==> config.mk <==
export PLATFORM = asap7
export DESIGN_NAME = unidad_control_multiciclo
export DESIGN_NICKNAME = d
export VERILOG_FILES = /design/src/rtl/control_pkg.sv /design/src/rtl/decodificador_imm_sel.sv /design/src/rtl/unidad_control_multiciclo.sv
export SDC_FILE = /design/constraint.sdc
export NUM_CORES = 1
export LEC_CHECK = 0
export BUFFER_PORTS_ARGS = -buffer_cell BUFx2_ASAP7_75t_R
export CORE_MARGIN = 0.5
export CORE_UTILIZATION = 50
export CORNER = TC
export CTS_BUF_LIST = BUFx4_ASAP7_75t_R
export DETAILED_ROUTE_END_ITERATION = 6
export GPL_TIMING_DRIVEN = 0
export PLACE_DENSITY_LB_ADDON = 0.3
export REMOVE_ABC_BUFFERS = 1
export SYNTH_ARGS = -nofsm -noshare
export SYNTH_HDL_FRONTEND = slang
export SYNTH_SLANG_ARGS = --single-unit
==> constraint.sdc <==
# times in ps, capacitances in fF
create_clock -name clk -period 335 [get_ports clk]
set_input_delay 100.5 -clock clk [delete_from_list [all_inputs] [get_ports clk]]
set_output_delay 100.5 -clock clk [all_outputs]
set_load 5 [all_outputs]
==> src/rtl/control_pkg.sv <==
// ============================================================================
// Module      : control_pkg
// Description : Shared definitions for the multicycle control unit: FSM state
//               encoding, supported RV32 opcodes, immediate-type codes, ALU
//               operation codes and ALU operand-select codes.
// Revision    : 1.0 - initial release
// ============================================================================
`default_nettype none

package control_pkg;

    // Encoding is visible on the debug port, so the values are fixed
    typedef enum logic [2:0] {
        S_FETCH  = 3'd0,
        S_DECODE = 3'd1,
        S_EXEC   = 3'd2,
        S_MEM    = 3'd3,
        S_WB     = 3'd4,
        S_TRAMPA = 3'd5
    } estado_t;

    // Supported opcodes
    localparam logic [6:0] c_OPC_LOAD   = 7'b0000011;
    localparam logic [6:0] c_OPC_STORE  = 7'b0100011;
    localparam logic [6:0] c_OPC_OP     = 7'b0110011;
    localparam logic [6:0] c_OPC_OPIMM  = 7'b0010011;
    localparam logic [6:0] c_OPC_BRANCH = 7'b1100011;
    localparam logic [6:0] c_OPC_JAL    = 7'b1101111;
    localparam logic [6:0] c_OPC_LUI    = 7'b0110111;

    // Immediate types for the immediate generator
    localparam logic [2:0] c_IMM_I = 3'd0;
    localparam logic [2:0] c_IMM_S = 3'd1;
    localparam logic [2:0] c_IMM_B = 3'd2;
    localparam logic [2:0] c_IMM_U = 3'd3;
    localparam logic [2:0] c_IMM_J = 3'd4;

    // ALU operations
    localparam logic [1:0] c_ALU_ADD   = 2'd0;
    localparam logic [1:0] c_ALU_SUB   = 2'd1;
    localparam logic [1:0] c_ALU_FUNCT = 2'd2;

    // ALU operand selects
    localparam logic [1:0] c_SRCA_PC     = 2'd0;
    localparam logic [1:0] c_SRCA_RS1    = 2'd1;
    localparam logic [1:0] c_SRCA_ZERO   = 2'd2;
    localparam logic [1:0] c_SRCB_RS2    = 2'd0;
    localparam logic [1:0] c_SRCB_IMM    = 2'd1;
    localparam logic [1:0] c_SRCB_CUATRO = 2'd2;

    // Branch funct3 values handled by the unit
    localparam logic [2:0] c_F3_BEQ = 3'b000;
    localparam logic [2:0] c_F3_BNE = 3'b001;

endpackage : control_pkg

`default_nettype wire

==> src/rtl/decodificador_imm_sel.sv <==
// ============================================================================
// Module      : decodificador_imm_sel
// Description : Combinational opcode decoder. Maps an opcode to the immediate
//               type and flags whether the opcode is supported.
// Ports       : i_opcode  [6:0] instruction opcode
//               o_imm_sel [2:0] immediate type (I/S/B/U/J)
//               o_legal         1 when the opcode is supported
// Revision    : 1.0 - initial release
// ============================================================================
`default_nettype none

module decodificador_imm_sel
    import control_pkg::*;
(
    input  logic [6:0] i_opcode,
    output logic [2:0] o_imm_sel,
    output logic       o_legal
);

    always_comb begin
        o_imm_sel = c_IMM_I;
        o_legal   = 1'b1;
        case (i_opcode)
            c_OPC_LOAD:   o_imm_sel = c_IMM_I;
            c_OPC_OPIMM:  o_imm_sel = c_IMM_I;
            c_OPC_OP:     o_imm_sel = c_IMM_I;  // no immediate; value irrelevant
            c_OPC_STORE:  o_imm_sel = c_IMM_S;
            c_OPC_BRANCH: o_imm_sel = c_IMM_B;
            c_OPC_LUI:    o_imm_sel = c_IMM_U;
            c_OPC_JAL:    o_imm_sel = c_IMM_J;
            default:      o_legal   = 1'b0;
        endcase
    end

endmodule : decodificador_imm_sel

`default_nettype wire

==> src/rtl/unidad_control_multiciclo.sv <==
// ============================================================================
// Module      : unidad_control_multiciclo
// Description : Multicycle RV32 subset control FSM
//               (FETCH/DECODE/EXEC/MEM/WB/TRAMPA). Drives datapath strobes and
//               operand selects; unsupported instructions park in TRAMPA
//               until reset.
// Ports       : clk, reset_n (async, active low)
//               opcode[6:0], funct3[2:0]  instruction fields
//               instr_valida, mem_listo   memory handshakes
//               cero                      ALU zero flag (used in EXEC)
//               pc_write, ir_write, mem_read, mem_write, reg_write,
//               mem_to_reg, trampa        strobes / flags
//               imm_sel[2:0], alu_src_a[1:0], alu_src_b[1:0], alu_op[1:0]
//               estado[2:0]               current state (debug)
// Config      : CONTADOR_INSTR_EN - adds output instr_retiradas[31:0], a
//               wrapping count of instructions retired to FETCH.
// Revision    : 1.0 - initial release
// ============================================================================
`default_nettype none

module unidad_control_multiciclo
    import control_pkg::*;
(
    input  logic       clk,
    input  logic       reset_n,
    input  logic [6:0] opcode,
    input  logic [2:0] funct3,
    input  logic       instr_valida,
    input  logic       mem_listo,
    input  logic       cero,
    output logic       pc_write,
    output logic       ir_write,
    output logic [2:0] imm_sel,
    output logic [1:0] alu_src_a,
    output logic [1:0] alu_src_b,
    output logic [1:0] alu_op,
    output logic       mem_read,
    output logic       mem_write,
    output logic       reg_write,
    output logic       mem_to_reg,
    output logic       trampa,
    output logic [2:0] estado
`ifdef CONTADOR_INSTR_EN
    ,
    output logic [31:0] instr_retiradas
`endif
);

    estado_t    r_estado;
    estado_t    w_estado_sig;
    logic [6:0] r_opcode;

    logic [6:0] w_opcode_dec;
    logic [2:0] w_imm_dec;
    logic       w_legal;
    logic       w_salto;

    logic       w_pc_write;
    logic       w_ir_write;
    logic [2:0] w_imm_sel;
    logic [1:0] w_alu_src_a;
    logic [1:0] w_alu_src_b;
    logic [1:0] w_alu_op;
    logic       w_mem_read;
    logic       w_mem_write;
    logic       w_reg_write;
    logic       w_mem_to_reg;
    logic       w_trampa;

    // In DECODE the opcode has not been captured yet, so decode the live bus;
    // afterwards use the captured copy.
    assign w_opcode_dec = (r_estado == S_DECODE) ? opcode : r_opcode;

    decodificador_imm_sel u_dec (
        .i_opcode  (w_opcode_dec),
        .o_imm_sel (w_imm_dec),
        .o_legal   (w_legal)
    );

    assign w_salto = ((funct3 == c_F3_BEQ) &&  cero) ||
                     ((funct3 == c_F3_BNE) && !cero);

    // State register
    always_ff @(posedge clk or negedge reset_n) begin
        if (!reset_n) begin
            r_estado <= S_FETCH;
        end else begin
            r_estado <= w_estado_sig;
        end
    end

    // Opcode capture
    always_ff @(posedge clk or negedge reset_n) begin
        if (!reset_n) begin
            r_opcode <= '0;
        end else if (r_estado == S_DECODE) begin
            r_opcode <= opcode;
        end
    end

    // Next state and outputs
    always_comb begin
        w_estado_sig = r_estado;
        w_pc_write   = 1'b0;
        w_ir_write   = 1'b0;
        w_imm_sel    = c_IMM_I;
        w_alu_src_a  = c_SRCA_PC;
        w_alu_src_b  = c_SRCB_RS2;
        w_alu_op     = c_ALU_ADD;
        w_mem_read   = 1'b0;
        w_mem_write  = 1'b0;
        w_reg_write  = 1'b0;
        w_mem_to_reg = 1'b0;
        w_trampa     = 1'b0;

        case (r_estado)
            S_FETCH: begin
                // PC + 4 computed while the instruction is read
                w_mem_read  = 1'b1;
                w_alu_src_b = c_SRCB_CUATRO;
                if (instr_valida) begin
                    w_ir_write   = 1'b1;
                    w_pc_write   = 1'b1;
                    w_estado_sig = S_DECODE;
                end
            end

            S_DECODE: begin
                w_imm_sel    = w_imm_dec;
                w_estado_sig = w_legal ? S_EXEC : S_TRAMPA;
            end

            S_EXEC: begin
                w_imm_sel   = w_imm_dec;
                w_alu_src_a = c_SRCA_RS1;
                case (r_opcode)
                    c_OPC_OP: begin
                        w_alu_op     = c_ALU_FUNCT;
                        w_estado_sig = S_WB;
                    end
                    c_OPC_OPIMM: begin
                        w_alu_op     = c_ALU_FUNCT;
                        w_alu_src_b  = c_SRCB_IMM;
                        w_estado_sig = S_WB;
                    end
                    c_OPC_LOAD, c_OPC_STORE: begin
                        w_alu_src_b  = c_SRCB_IMM;
                        w_estado_sig = S_MEM;
                    end
                    c_OPC_LUI: begin
                        w_alu_src_a  = c_SRCA_ZERO;
                        w_alu_src_b  = c_SRCB_IMM;
                        w_estado_sig = S_WB;
                    end
                    c_OPC_BRANCH: begin
                        w_alu_op = c_ALU_SUB;
                        if ((funct3 == c_F3_BEQ) || (funct3 == c_F3_BNE)) begin
                            w_pc_write   = w_salto;
                            w_estado_sig = S_FETCH;
                        end else begin
                            w_estado_sig = S_TRAMPA;
                        end
                    end
                    c_OPC_JAL: begin
                        // Jump target PC + imm; link written in the same cycle
                        w_alu_src_a  = c_SRCA_PC;
                        w_alu_src_b  = c_SRCB_IMM;
                        w_pc_write   = 1'b1;
                        w_reg_write  = 1'b1;
                        w_estado_sig = S_FETCH;
                    end
                    default: w_estado_sig = S_TRAMPA;
                endcase
            end

            S_MEM: begin
                // Keep the address computation stable for the whole access
                w_imm_sel   = w_imm_dec;
                w_alu_src_a = c_SRCA_RS1;
                w_alu_src_b = c_SRCB_IMM;
                if (r_opcode == c_OPC_STORE) begin
                    w_mem_write = 1'b1;
                end else begin
                    w_mem_read  = 1'b1;
                end
                if (mem_listo) begin
                    w_estado_sig = (r_opcode == c_OPC_LOAD) ? S_WB : S_FETCH;
                end
            end

            S_WB: begin
                w_imm_sel    = w_imm_dec;
                w_reg_write  = 1'b1;
                w_mem_to_reg = (r_opcode == c_OPC_LOAD);
                w_estado_sig = S_FETCH;
            end

            S_TRAMPA: begin
                w_trampa = 1'b1;
            end

            default: w_estado_sig = S_FETCH;
        endcase
    end

    // While reset is held the FSM sits in FETCH, whose decode would raise
    // mem_read; all outputs are forced to zero for the whole reset window.
    assign pc_write   = reset_n & w_pc_write;
    assign ir_write   = reset_n & w_ir_write;
    assign mem_read   = reset_n & w_mem_read;
    assign mem_write  = reset_n & w_mem_write;
    assign reg_write  = reset_n & w_reg_write;
    assign mem_to_reg = reset_n & w_mem_to_reg;
    assign trampa     = reset_n & w_trampa;
    assign imm_sel    = reset_n ? w_imm_sel   : 3'd0;
    assign alu_src_a  = reset_n ? w_alu_src_a : 2'd0;
    assign alu_src_b  = reset_n ? w_alu_src_b : 2'd0;
    assign alu_op     = reset_n ? w_alu_op    : 2'd0;
    assign estado     = r_estado;

`ifdef CONTADOR_INSTR_EN
    logic [31:0] r_instr_retiradas;
    logic        w_retira;

    // Retirement = completing EXEC/MEM/WB back to FETCH (never via TRAMPA)
    assign w_retira = (w_estado_sig == S_FETCH) &&
                      ((r_estado == S_EXEC) || (r_estado == S_MEM) ||
                       (r_estado == S_WB));

    always_ff @(posedge clk or negedge reset_n) begin
        if (!reset_n) begin
            r_instr_retiradas <= '0;
        end else if (w_retira) begin
            r_instr_retiradas <= r_instr_retiradas + 32'd1;
        end
    end

    assign instr_retiradas = r_instr_retiradas;
`endif

endmodule : unidad_control_multiciclo

`default_nettype wire

==> results of run 1 <==
[flip-flops by register name (all words and copies together), names as in the netlist]
register / flops
r_opcode: 7
estado: 3
[power by group through the flow]
stage | sequential, W | combinational (W) | clock (W)
CTS | 0.0000788 | 0.000360 | 0.0000302
finish | 0.0000811 | 0.000418 | 0.0000314
floorplan | 0.0000981 | 0.000194 | 0
global placement | 0.000105 | 0.000222 | 0
detailed placement | 0.000106 | 0.000224 | 0
global route | 0.0000818 | 0.000427 | 0.0000325
[metal layers]
layer  part of all wire  routed length, µm
M2                 0.31                164
M3                 0.52                280
M4                 0.13                 72
M5                0.035                 19
M6                    0                  0
M7                    0                  0
[cells by family (layout without fill, tap and decap cells)]
kind of cell	count (synthesis)	in the layout	share of synthesized area
other cells	1	10	0.00272
flops	10	10	0.236
compound gates	35	35	0.267
buf+inv	32	108	0.134
xor+xnor	4	4	0.0399
simple gates	55	55	0.321
[worst register-to-register path: cells and delay by family (launching register included)]
family / cells / stage delay [ps]
compound gates: 4 / 118
flops: 1 / 62
buf+inv: 5 / 91
simple gates: 1 / 49
[how the worst max path moves through the flow]
stage / from / depth (start not counted) / slack [ps] / endpoint
final: estado[0] / 6 / -90 / imm_sel[2]
after global routing: estado[1] / 8 / -95 / imm_sel[2]
after CTS: estado[0] / 6 / -82 / imm_sel[2]
after detailed placement: estado[2] / 7 / -127 / imm_sel[2]
after global placement: estado[2] / 7 / -123 / imm_sel[2]
after floorplan: estado[0] / 5 / -100 / imm_sel[2]
[layout make-up]
type                       count  area (µm²)  area share
multi-input combinational     94        11.2       0.439
timing repair buffer          82        7.44       0.291
sequential                    10        3.79       0.148
tap                           40        1.17      0.0457
inverter                      22        1.14      0.0445
tie                           10       0.437      0.0171
clock buffer                   3       0.306      0.0120
clock inverter                 1      0.0583     0.00228
[timing repair]
item / in CTS / in global routing
pin swaps: 14 / 16
setup endpoints to repair: 20 / 16
hold endpoints to repair: 0 / 0
resized for setup: 42 / 8
setup buffers: 35 / 13
gates cloned: 1 / 0
[cells in the mapped netlist (2+ instances only)]
cell type / count / area, µm²
INVx1_ASAP7_75t_R: 18 / 0.787
AND3x1_ASAP7_75t_R: 12 / 1.05
AND4x1_ASAP7_75t_R: 12 / 1.22
DFFASRHQNx1_ASAP7_75t_R: 10 / 3.79
AO21x1_ASAP7_75t_R: 9 / 0.787
AND2x2_ASAP7_75t_R: 7 / 0.612
BUFx2_ASAP7_75t_R: 6 / 0.437
OA211x2_ASAP7_75t_R: 6 / 0.700
OA21x2_ASAP7_75t_R: 6 / 0.612
NAND2x1_ASAP7_75t_R: 5 / 0.437
OR3x1_ASAP7_75t_R: 5 / 0.437
NOR2x1_ASAP7_75t_R: 4 / 0.350
OR2x2_ASAP7_75t_R: 4 / 0.350
XNOR2x2_ASAP7_75t_R: 4 / 0.642
AND5x1_ASAP7_75t_R: 3 / 0.350
AOI21x1_ASAP7_75t_R: 3 / 0.350
OR5x1_ASAP7_75t_R: 3 / 0.350
AO21x2_ASAP7_75t_R: 2 / 0.204
AO221x1_ASAP7_75t_R: 2 / 0.292
BUFx6f_ASAP7_75t_R: 2 / 0.292
INVx3_ASAP7_75t_R: 2 / 0.146
[metrics by stage]
stage	TNS (ps)	util	cell area, µm²
2_1_floorplan	-364	-	15.4
3_3_place_gp	-640	0.626	19.0
3_5_place_dp	-679	0.626	19.0
4_1_cts	-532	0.789	23.9
5_1_grt	-792	0.842	25.5
6_report	-729	0.842	25.5
==> flow_metrics.env, run 1 <==
export IMPL_mostFrequentLayoutCell="BUFx3_ASAP7_75t_R"
export IMPL_yosysWarnings=1
export IMPL_cts_num_sinks=10
export IMPL_cts_max_path_buffers=2
export IMPL_floorplan_die_area_um2=44.5
export IMPL_track_usage=0.134
export IMPL_worst_path_buf_inv=2
export IMPL_gp_routability_congestion=0.494
export IMPL_tritoncts_num_buffers=3
export IMPL_ant_nets=0
export IMPL_drt_wl_total_um=536
export IMPL_cts_root_buf="BUFx4_ASAP7_75t_R"
export IMPL_p_total_w=0.000531
export IMPL_route_detailed_vias_per_inst=7.02
export IMPL_num_rows=20
export IMPL_worst_hold_slack_ps=54.3
export IMPL_final_critical_path_setup_slack_ps=-90.3
export IMPL_ff2ff_setup_slack_ps=12
export IMPL_synth_ff_type="DFFASRHQNx1_ASAP7_75t_R"
export IMPL_path_clk_slew_ps=18
export IMPL_start_util=0.531
export IMPL_run_status="complete, but fails checks"
export IMPL_synth_sequential_area_ratio=0.236
export IMPL_crit_path_top_delay_cell="DFFASRHQNx1_ASAP7_75t_R"
export IMPL_die_width_um=6.67
export IMPL_switching_share=0.438
export IMPL_critical_path_max_stage_delay_ps=83
export IMPL_clock_fmax_ghz=2.35
export IMPL_cp_max_fo=7
export IMPL_power_density_nw_per_um2=20800
export IMPL_most_common_layout_cells="57 x BUFx3_ASAP7_75t_R, 16 x BUFx2_ASAP7_75t_R, 15 x INVx1_ASAP7_75t_R"
export IMPL_finalCriticalPeriod_ps=425
export IMPL_global_route_wire_length_before_repair_um=726
export IMPL_synthArstFlopShare=1.00
export IMPL_global_route_usage_m2=0.275
export IMPL_worstReg2RegStart="estado[1]"
export IMPL_core_ar_um2=30.3
export IMPL_drt_first_pass_iters=4
export IMPL_violations_in_the_final_reports="setup timing"
export IMPL_placement_io_buffers=33
export IMPL_syn_area_um2=16.1
export IMPL_globalRoute_busiestLayer="M3"
export IMPL_detail_route_wl_per_cell_um=2.05
export IMPL_cts_tree="built"
export IMPL_power_share_of_the_combinational_group=0.788
export IMPL_internal_power_w=0.000298
export IMPL_fillCellCount=122
export IMPL_htreeDepth=1
export IMPL_timing_final_setup_violations=16
export IMPL_clk_latency_ps=49
export IMPL_min_path_type="in2async"
export IMPL_area_growth_synth_to_final_pct=58.6
export IMPL_worstReg2RegEnd="estado[2]"
export IMPL_post_layout_nonfiller_instances=262
export IMPL_maxCapViolCount=0
export IMPL_power_frac_clock=0.059
export IMPL_worst_slew_slack_as_a_fraction_of_its_limit=0.789
export IMPL_cp_arrival_ps=325
export IMPL_crit_chain="INVx3 -> AND5x2 -> AO21x1 -> AND4x1 -> AND5x1 -> BUFx3"
export IMPL_critical_path_class="reg2out"
export IMPL_hpwl_after_detailed_placement_um=257
export IMPL_global_route_overflow_total=0
export IMPL_nets=238
export IMPL_required_ps=235
export IMPL_postSynthRegisterBits=10
export IMPL_critical_path_endpoint_type="output port"
export IMPL_postSynthCellCount=137
export IMPL_drcViolationCount=0
export IMPL_seq_power_share=0.153
export IMPL_drive_gt1_frac=0.617
export IMPL_place_inst=209
export IMPL_m4_track_demand_over_resource=0.0234
export IMPL_max_slew_worst_pin_slew_ps=67.6
export IMPL_hold_viol_final=0
export IMPL_ir_drop_worst_vdd_v=0.0154
export IMPL_drt_first_iter_violations=37
export IMPL_syn_mean_instance_area_um2=0.117
export IMPL_die_height_um=6.67
export IMPL_grt_m3_usage=0.304
export IMPL_worstRegToRegCells=10
export IMPL_grt_max_degree=16
export IMPL_post_synth_num_cell_types=33
export IMPL_cellLeakagePower_nw=25.3
export IMPL_final_max_slew_viol_count=0
export IMPL_cp_start_kind="register"
export IMPL_io_pins=34
export IMPL_vias_in_the_first_global_route=1583
export IMPL_switching_power_total_w=0.000233
export IMPL_place_ws_ps=-127
export IMPL_setup_skew_ps=2.57
export IMPL_antenna_cells=0
export IMPL_cts_hold_buf=0
export IMPL_cpLargestDelayFamily="simple AND/OR/NAND/NOR gates"
export IMPL_vias=1840
export IMPL_finalCritPeriodShare=1.27
export IMPL_grt_setup_unrepaired="true"
(Power assumes the default switching activity.)
==> run 2, diff against run 1 <==
ABC_AREA = 1   (was not set)
CORE_UTILIZATION = 51   (was 50)
HOLD_SLACK_MARGIN = 15.0   (was not set)
==> flow_metrics.env, run 2 <==
export IMPL_mostFrequentLayoutCell="BUFx3_ASAP7_75t_R"
export IMPL_finalCriticalPeriod_ps=438
export IMPL_synth_ff_type="DFFASRHQNx1_ASAP7_75t_R"
export IMPL_max_slew_worst_pin_slew_ps=67.9
export IMPL_ir_drop_worst_vdd_v=0.0134
export IMPL_final_max_slew_viol_count=0
export IMPL_cp_arrival_ps=338
export IMPL_start_util=0.543
export IMPL_path_clk_slew_ps=15
export IMPL_die_width_um=6.96
export IMPL_drive_gt1_frac=0.452
export IMPL_vias=1895
export IMPL_die_height_um=6.96
export IMPL_hpwl_after_detailed_placement_um=298
export IMPL_track_usage=0.117
export IMPL_grt_max_degree=18
export IMPL_run_status="complete, but fails checks"
export IMPL_detail_route_wl_per_cell_um=1.77
export IMPL_finalCritPeriodShare=1.31
export IMPL_critical_path_endpoint_type="output port"
export IMPL_placement_io_buffers=33
export IMPL_post_synth_num_cell_types=27
export IMPL_syn_mean_instance_area_um2=0.110
export IMPL_nets=265
export IMPL_grt_setup_unrepaired="true"
export IMPL_post_synth_top_area_cell="DFFASRHQNx1_ASAP7_75t_R"
export IMPL_drt_wl_total_um=514
export IMPL_violations_in_the_final_reports="setup timing"
export IMPL_worst_hold_slack_ps=56.5
export IMPL_drt_first_iter_violations=18
export IMPL_timing_final_setup_violations=15
export IMPL_postSynthRegisterBits=10
export IMPL_regMostFlops="r_opcode"
export IMPL_clk_latency_ps=47
export IMPL_cts_max_path_buffers=2
export IMPL_cp_start_kind="register"
export IMPL_synth_sequential_area_ratio=0.209
export IMPL_vias_in_the_first_global_route=1677
export IMPL_gp_routability_congestion=0.512
export IMPL_critical_path_class="reg2out"
export IMPL_most_common_layout_cells="43 x BUFx3_ASAP7_75t_R, 21 x INVx1_ASAP7_75t_R, 20 x OAI21x1_ASAP7_75t_R, 20 x NAND2x1_ASAP7_75t_R, 17 x BUFx2_ASAP7_75t_R"
export IMPL_setup_skew_ps=1.22
export IMPL_worst_slew_slack_as_a_fraction_of_its_limit=0.788
export IMPL_largest_register_ffs=7
export IMPL_floorplan_die_area_um2=48.5
export IMPL_final_critical_path_setup_slack_ps=-103
export IMPL_post_synth_main_area_contributors="DFFASRHQNx1_ASAP7_75t_R 21%, OAI21x1_ASAP7_75t_R 13%, NAND2x1_ASAP7_75t_R 11%, NOR2x1_ASAP7_75t_R 9.2%, AND3x1_ASAP7_75t_R 8.2%"
export IMPL_synthArstFlopShare=1.00
export IMPL_tritoncts_num_buffers=3
export IMPL_power_density_nw_per_um2=21200
export IMPL_yosysWarnings=1
export IMPL_cts_root_buf="BUFx4_ASAP7_75t_R"
export IMPL_clock_fmax_ghz=2.28
export IMPL_cts_hold_buf=0
export IMPL_area_growth_synth_to_final_pct=54.6
export IMPL_antenna_cells=0
export IMPL_required_ps=235
export IMPL_drcViolationCount=0
export IMPL_io_pins=34
export IMPL_yosys_area_top_type_share=0.209
export IMPL_cp_max_fo=7
export IMPL_post_synth_most_frequent_cells="27 x INVx1_ASAP7_75t_R, 23 x NAND2x1_ASAP7_75t_R, 20 x OAI21x1_ASAP7_75t_R"
export IMPL_maxCapViolCount=0
export IMPL_hold_viol_final=0
export IMPL_htreeDepth=1
export IMPL_postSynthCellCount=165
export IMPL_num_rows=21
export IMPL_core_ar_um2=33.4
export IMPL_ant_nets=0
export IMPL_route_detailed_vias_per_inst=6.53
export IMPL_global_route_wire_length_before_repair_um=731
export IMPL_min_path_type="in2async"
export IMPL_synthMostInstantiatedCell="INVx1_ASAP7_75t_R"
export IMPL_drt_first_pass_iters=2
export IMPL_cts_tree="built"
export IMPL_cts_num_sinks=10
export IMPL_cellLeakagePower_nw=25.9
export IMPL_p_total_w=0.000594
export IMPL_global_route_overflow_total=0
export IMPL_syn_area_um2=18.1
[run 2: cell count changes after synthesis, sizes merged, moves of 4 or more]
| cell | delta |
|---|---|
| AND4 | -11 |
| NAND3 | +7 |
| BUF | -7 |
| NAND2 | +19 |
| AND3 | +5 |
| AO21 | -6 |
| OA211 | -5 |
| OR2 | -4 |
| INV | +8 |
| XNOR2 | -4 |
| NOR2 | +16 |
| OAI21 | +20 |
[run 2: cell families after synthesis]
family | Yosys count | synth area share
AND/OR/NAND/NOR | 80 | 0.431
AO/OA/AOI/OAI | 41 | 0.257
buffers and inverters | 33 | 0.101
flip-flops | 10 | 0.209
other | 1 | 0.00241
[run 2: what timing repair did]
| action | 4_1_cts | 5_1_grt |
|---|---|---|
| resized for setup | 42 | 21 |
| pin swaps | 21 | 18 |
| cloned | 1 | 0 |
| setup buffers | 26 | 14 |
| endpoints found under the setup margin | 20 | 15 |
[run 2: final timing paths]
check	slack (ps)	endpoint	from	depth (start not counted)
max	-103	imm_sel[0]	estado[1]	11
min	57	r_opcode[3]	reset_n	1
max reg2reg	0.5	estado[2]	estado[1]	13
min reg2reg	86	r_opcode[0]	r_opcode[0]	4
max in group asynchronous	259	estado[2]	reset_n	1
min in group clk	78	r_opcode[3]	opcode[3]	3
[run 2: worst max-delay path, stage by stage, from the launching register on]
cell and delay, ps:
DFFASRHQNx1_ASAP7_75t_R 62, BUFx3_ASAP7_75t_R 28, INVx6_ASAP7_75t_R 9, NOR2x2_ASAP7_75t_R 14, NAND2x2_ASAP7_75t_R 27, BUFx3_ASAP7_75t_R 27
OAI21x1_ASAP7_75t_R 13, NAND2x1_ASAP7_75t_R 19, NOR3x1_ASAP7_75t_R 22, AND3x1_ASAP7_75t_R 22, OA21x2_ASAP7_75t_R 24, BUFx6f_ASAP7_75t_R 20
[run 2: per-layer routing]
layer,part of all wire,vias to the layer above,track usage,wire (µm)
M4,0.10,19,0.0223,52
M3,0.56,152,0.274,286
M2,0.32,1026,0.238,162
M1,-,698,-,-
M5,0.023,0,0.0306,12
M7,0,-,0,0
M6,0,0,0,0
[run 2: power by group]
| part | internal [W] | switching (W) |
|---|---|---|
| combinational | 0.000200 | 0.000287 |
| sequential | 0.0000615 | 0.0000172 |
| clock | 0.0000161 | 0.0000119 |
[run 2: area by class of cell]
class / instances / area (µm²)
tie: 10 / 0.437
fill: 126 / 5.35
timing repair buffer: 73 / 6.90
clock buffer: 3 / 0.306
tap: 42 / 1.22
inverter: 30 / 1.60
sequential: 10 / 3.79
multi-input combinational: 122 / 13.8
[run 2: through the flow]
step           area [µm²]  utilization  setup TNS [ps]  setup slack (ps)  std cells
6_report             28.0        0.840            -742              -103        290
5_1_grt              28.0        0.840            -816              -108        290
4_1_cts              25.8        0.772            -636             -94.4        276
3_5_place_dp         21.8        0.652            -780              -133        246
3_3_place_gp         21.8        0.652            -745              -130        246
2_1_floorplan        18.1            -            -405              -105        171
==> run 3, diff against run 2 <==
CORE_MARGIN = 1.5   (was 0.5)
==> flow_metrics.env, run 3 (same netlist as run 2, synthesis figures left out) <==
export IMPL_gp_routability_congestion=0.518
export IMPL_die_width_um=8.96
export IMPL_min_path_type="in2async"
export IMPL_most_common_layout_cells="45 x BUFx3_ASAP7_75t_R, 21 x NAND2x1_ASAP7_75t_R, 20 x OAI21x1_ASAP7_75t_R, 20 x INVx1_ASAP7_75t_R"
export IMPL_hpwl_after_detailed_placement_um=333
export IMPL_regMostFlops="r_opcode"
export IMPL_finalCoreUtilization=0.813
export IMPL_drt_first_pass_iters=2
export IMPL_cts_num_sinks=10
export IMPL_floorplan_die_area_um2=80.3
export IMPL_cp_arrival_ps=343
export IMPL_cp_max_fo=7
export IMPL_post_dp_cell_area_um2=21.8
export IMPL_cts_tree="built"
export IMPL_finalCritPeriodShare=1.32
export IMPL_track_usage=0.0775
export IMPL_final_critical_path_setup_slack_ps=-108
export IMPL_ant_nets=0
export IMPL_antenna_cells=0
export IMPL_final_max_slew_viol_count=0
export IMPL_drcViolationCount=0
export IMPL_required_ps=235
export IMPL_ir_drop_worst_vdd_v=0.00596
export IMPL_setup_skew_ps=1.58
export IMPL_core_ar_um2=33.7
export IMPL_max_slew_worst_pin_slew_ps=66.1
export IMPL_largest_register_ffs=7
export IMPL_start_util=0.538
export IMPL_fillCellCount=158
export IMPL_num_rows=21
export IMPL_global_route_overflow_total=0
export IMPL_cts_max_path_buffers=2
export IMPL_power_density_nw_per_um2=20600
export IMPL_timing_final_setup_violations=15
export IMPL_maxCapViolCount=0
export IMPL_area_growth_synth_to_final_pct=51.1
export IMPL_critical_path_class="reg2out"
export IMPL_tritoncts_num_buffers=3
export IMPL_hold_viol_final=0
export IMPL_drt_first_iter_violations=34
export IMPL_run_status="complete, but fails checks"
export IMPL_io_pins=34
export IMPL_final_cell_area_um2=27.4
export IMPL_placement_io_buffers=33
export IMPL_cp_start_kind="register"
export IMPL_vias=1770
export IMPL_global_route_wire_length_before_repair_um=784
export IMPL_detail_route_wl_per_cell_um=1.76
export IMPL_vias_in_the_first_global_route=1680
export IMPL_violations_in_the_final_reports="setup timing"
export IMPL_worst_slew_slack_as_a_fraction_of_its_limit=0.793
export IMPL_grt_setup_unrepaired="true"
export IMPL_grt_max_degree=18
export IMPL_cts_root_buf="BUFx4_ASAP7_75t_R"
export IMPL_clock_fmax_ghz=2.25
export IMPL_critical_path_endpoint_type="output port"
export IMPL_drive_gt1_frac=0.435
export IMPL_clk_latency_ps=48
export IMPL_finalCriticalPeriod_ps=443
export IMPL_cellLeakagePower_nw=25.3
export IMPL_die_height_um=8.96
export IMPL_htreeDepth=1
export IMPL_mostFrequentLayoutCell="BUFx3_ASAP7_75t_R"
export IMPL_drt_wl_total_um=510
export IMPL_route_detailed_vias_per_inst=6.10
export IMPL_nets=265
export IMPL_path_clk_slew_ps=15
[run 3: cell count changes in the layout (fill, tap and decap cells not counted), moves of 2 or more]
cell	before	now
NOR2x1_ASAP7_75t_R	14	17
BUFx3_ASAP7_75t_R	43	45
INVx2_ASAP7_75t_R	3	5
BUFx6f_ASAP7_75t_R	13	10
NOR2x2_ASAP7_75t_R	6	3
AND2x2_ASAP7_75t_R	2	4
AND2x4_ASAP7_75t_R	3	1
[run 3: cell type report]
type                            instances  area (µm²)  area share
Clock buffer                            3       0.306      0.0112
Inverter                               30        1.59      0.0580
Multi-Input combinational cell        122        13.3       0.485
Sequential cell                        10        3.79       0.138
Tap cell                               42        1.22      0.0447
Tie cell                               10       0.437      0.0160
Timing Repair Buffer                   73        6.75       0.247
[run 3: path summary, 6_finish.rpt]
kind / startpoint / endpoint / slack (ps) / cells after the start
max: estado[1] / imm_sel[0] / -108 / 10
min: reset_n / r_opcode[0] / 56 / 1
max reg2reg: estado[0] / estado[2] / 11 / 13
min reg2reg: r_opcode[0] / r_opcode[0] / 74 / 3
max in group asynchronous: reset_n / estado[0] / 261 / 1
min in group clk: r_opcode[0] / r_opcode[0] / 74 / 3
[run 3: report_power, final]
group / leakage, nW / switching (W) / internal, W / total (W)
Combinational: 23.2 / 0.000269 / 0.000188 / 0.000458
Clock: 0.358 / 0.0000121 / 0.0000161 / 0.0000281
Sequential: 1.73 / 0.0000172 / 0.0000615 / 0.0000788
[run 3: metrics by stage]
stage          setup WS, ps  hold WS, ps  cells  setup TNS (ps)  total power (W)
6_report               -108         56.3    290            -770         0.000565
5_1_grt                -119         55.2    290            -876         0.000583
3_3_place_gp           -130         82.9    246            -736         0.000388
3_5_place_dp           -137         85.6    246            -814         0.000394
4_1_cts               -99.3         56.1    280            -656         0.000529
2_1_floorplan          -105         79.1    171            -405         0.000349
[run 3: timing repair]
action                                 4_1_cts  5_1_grt
setup buffers                               30       10
cloned                                       1        0
gates resized for setup                     42        9
setup endpoints to repair                   20       18
pin swaps                                   20       10
endpoints found under the hold margin        0        0
hold buffers                                 0        0
[run 3: critical path: stages, from the launching register on]
cell and delay [ps]:
DFFASRHQNx1_ASAP7_75t_R 63, BUFx3_ASAP7_75t_R 28, INVx6_ASAP7_75t_R 9, NOR2x2_ASAP7_75t_R 17
NAND2x2_ASAP7_75t_R 26, OAI21x1_ASAP7_75t_R 30, BUFx3_ASAP7_75t_R 29, NOR3x1_ASAP7_75t_R 18
AND3x1_ASAP7_75t_R 27, OA21x2_ASAP7_75t_R 24, BUFx6f_ASAP7_75t_R 19
[run 3: routing by layer]
| layer | routed length, µm | vias to the layer above | part of all wire | global-route usage |
|---|---|---|---|---|
| M1 | - | 699 | - | - |
| M2 | 178 | 944 | 0.35 | 0.155 |
| M3 | 275 | 111 | 0.54 | 0.174 |
| M4 | 41 | 16 | 0.080 | 0.0141 |
| M5 | 15 | 0 | 0.029 | 0.0303 |
| M6 | 0 | 0 | 0 | 0 |
| M7 | 0 | - | 0 | 0 |
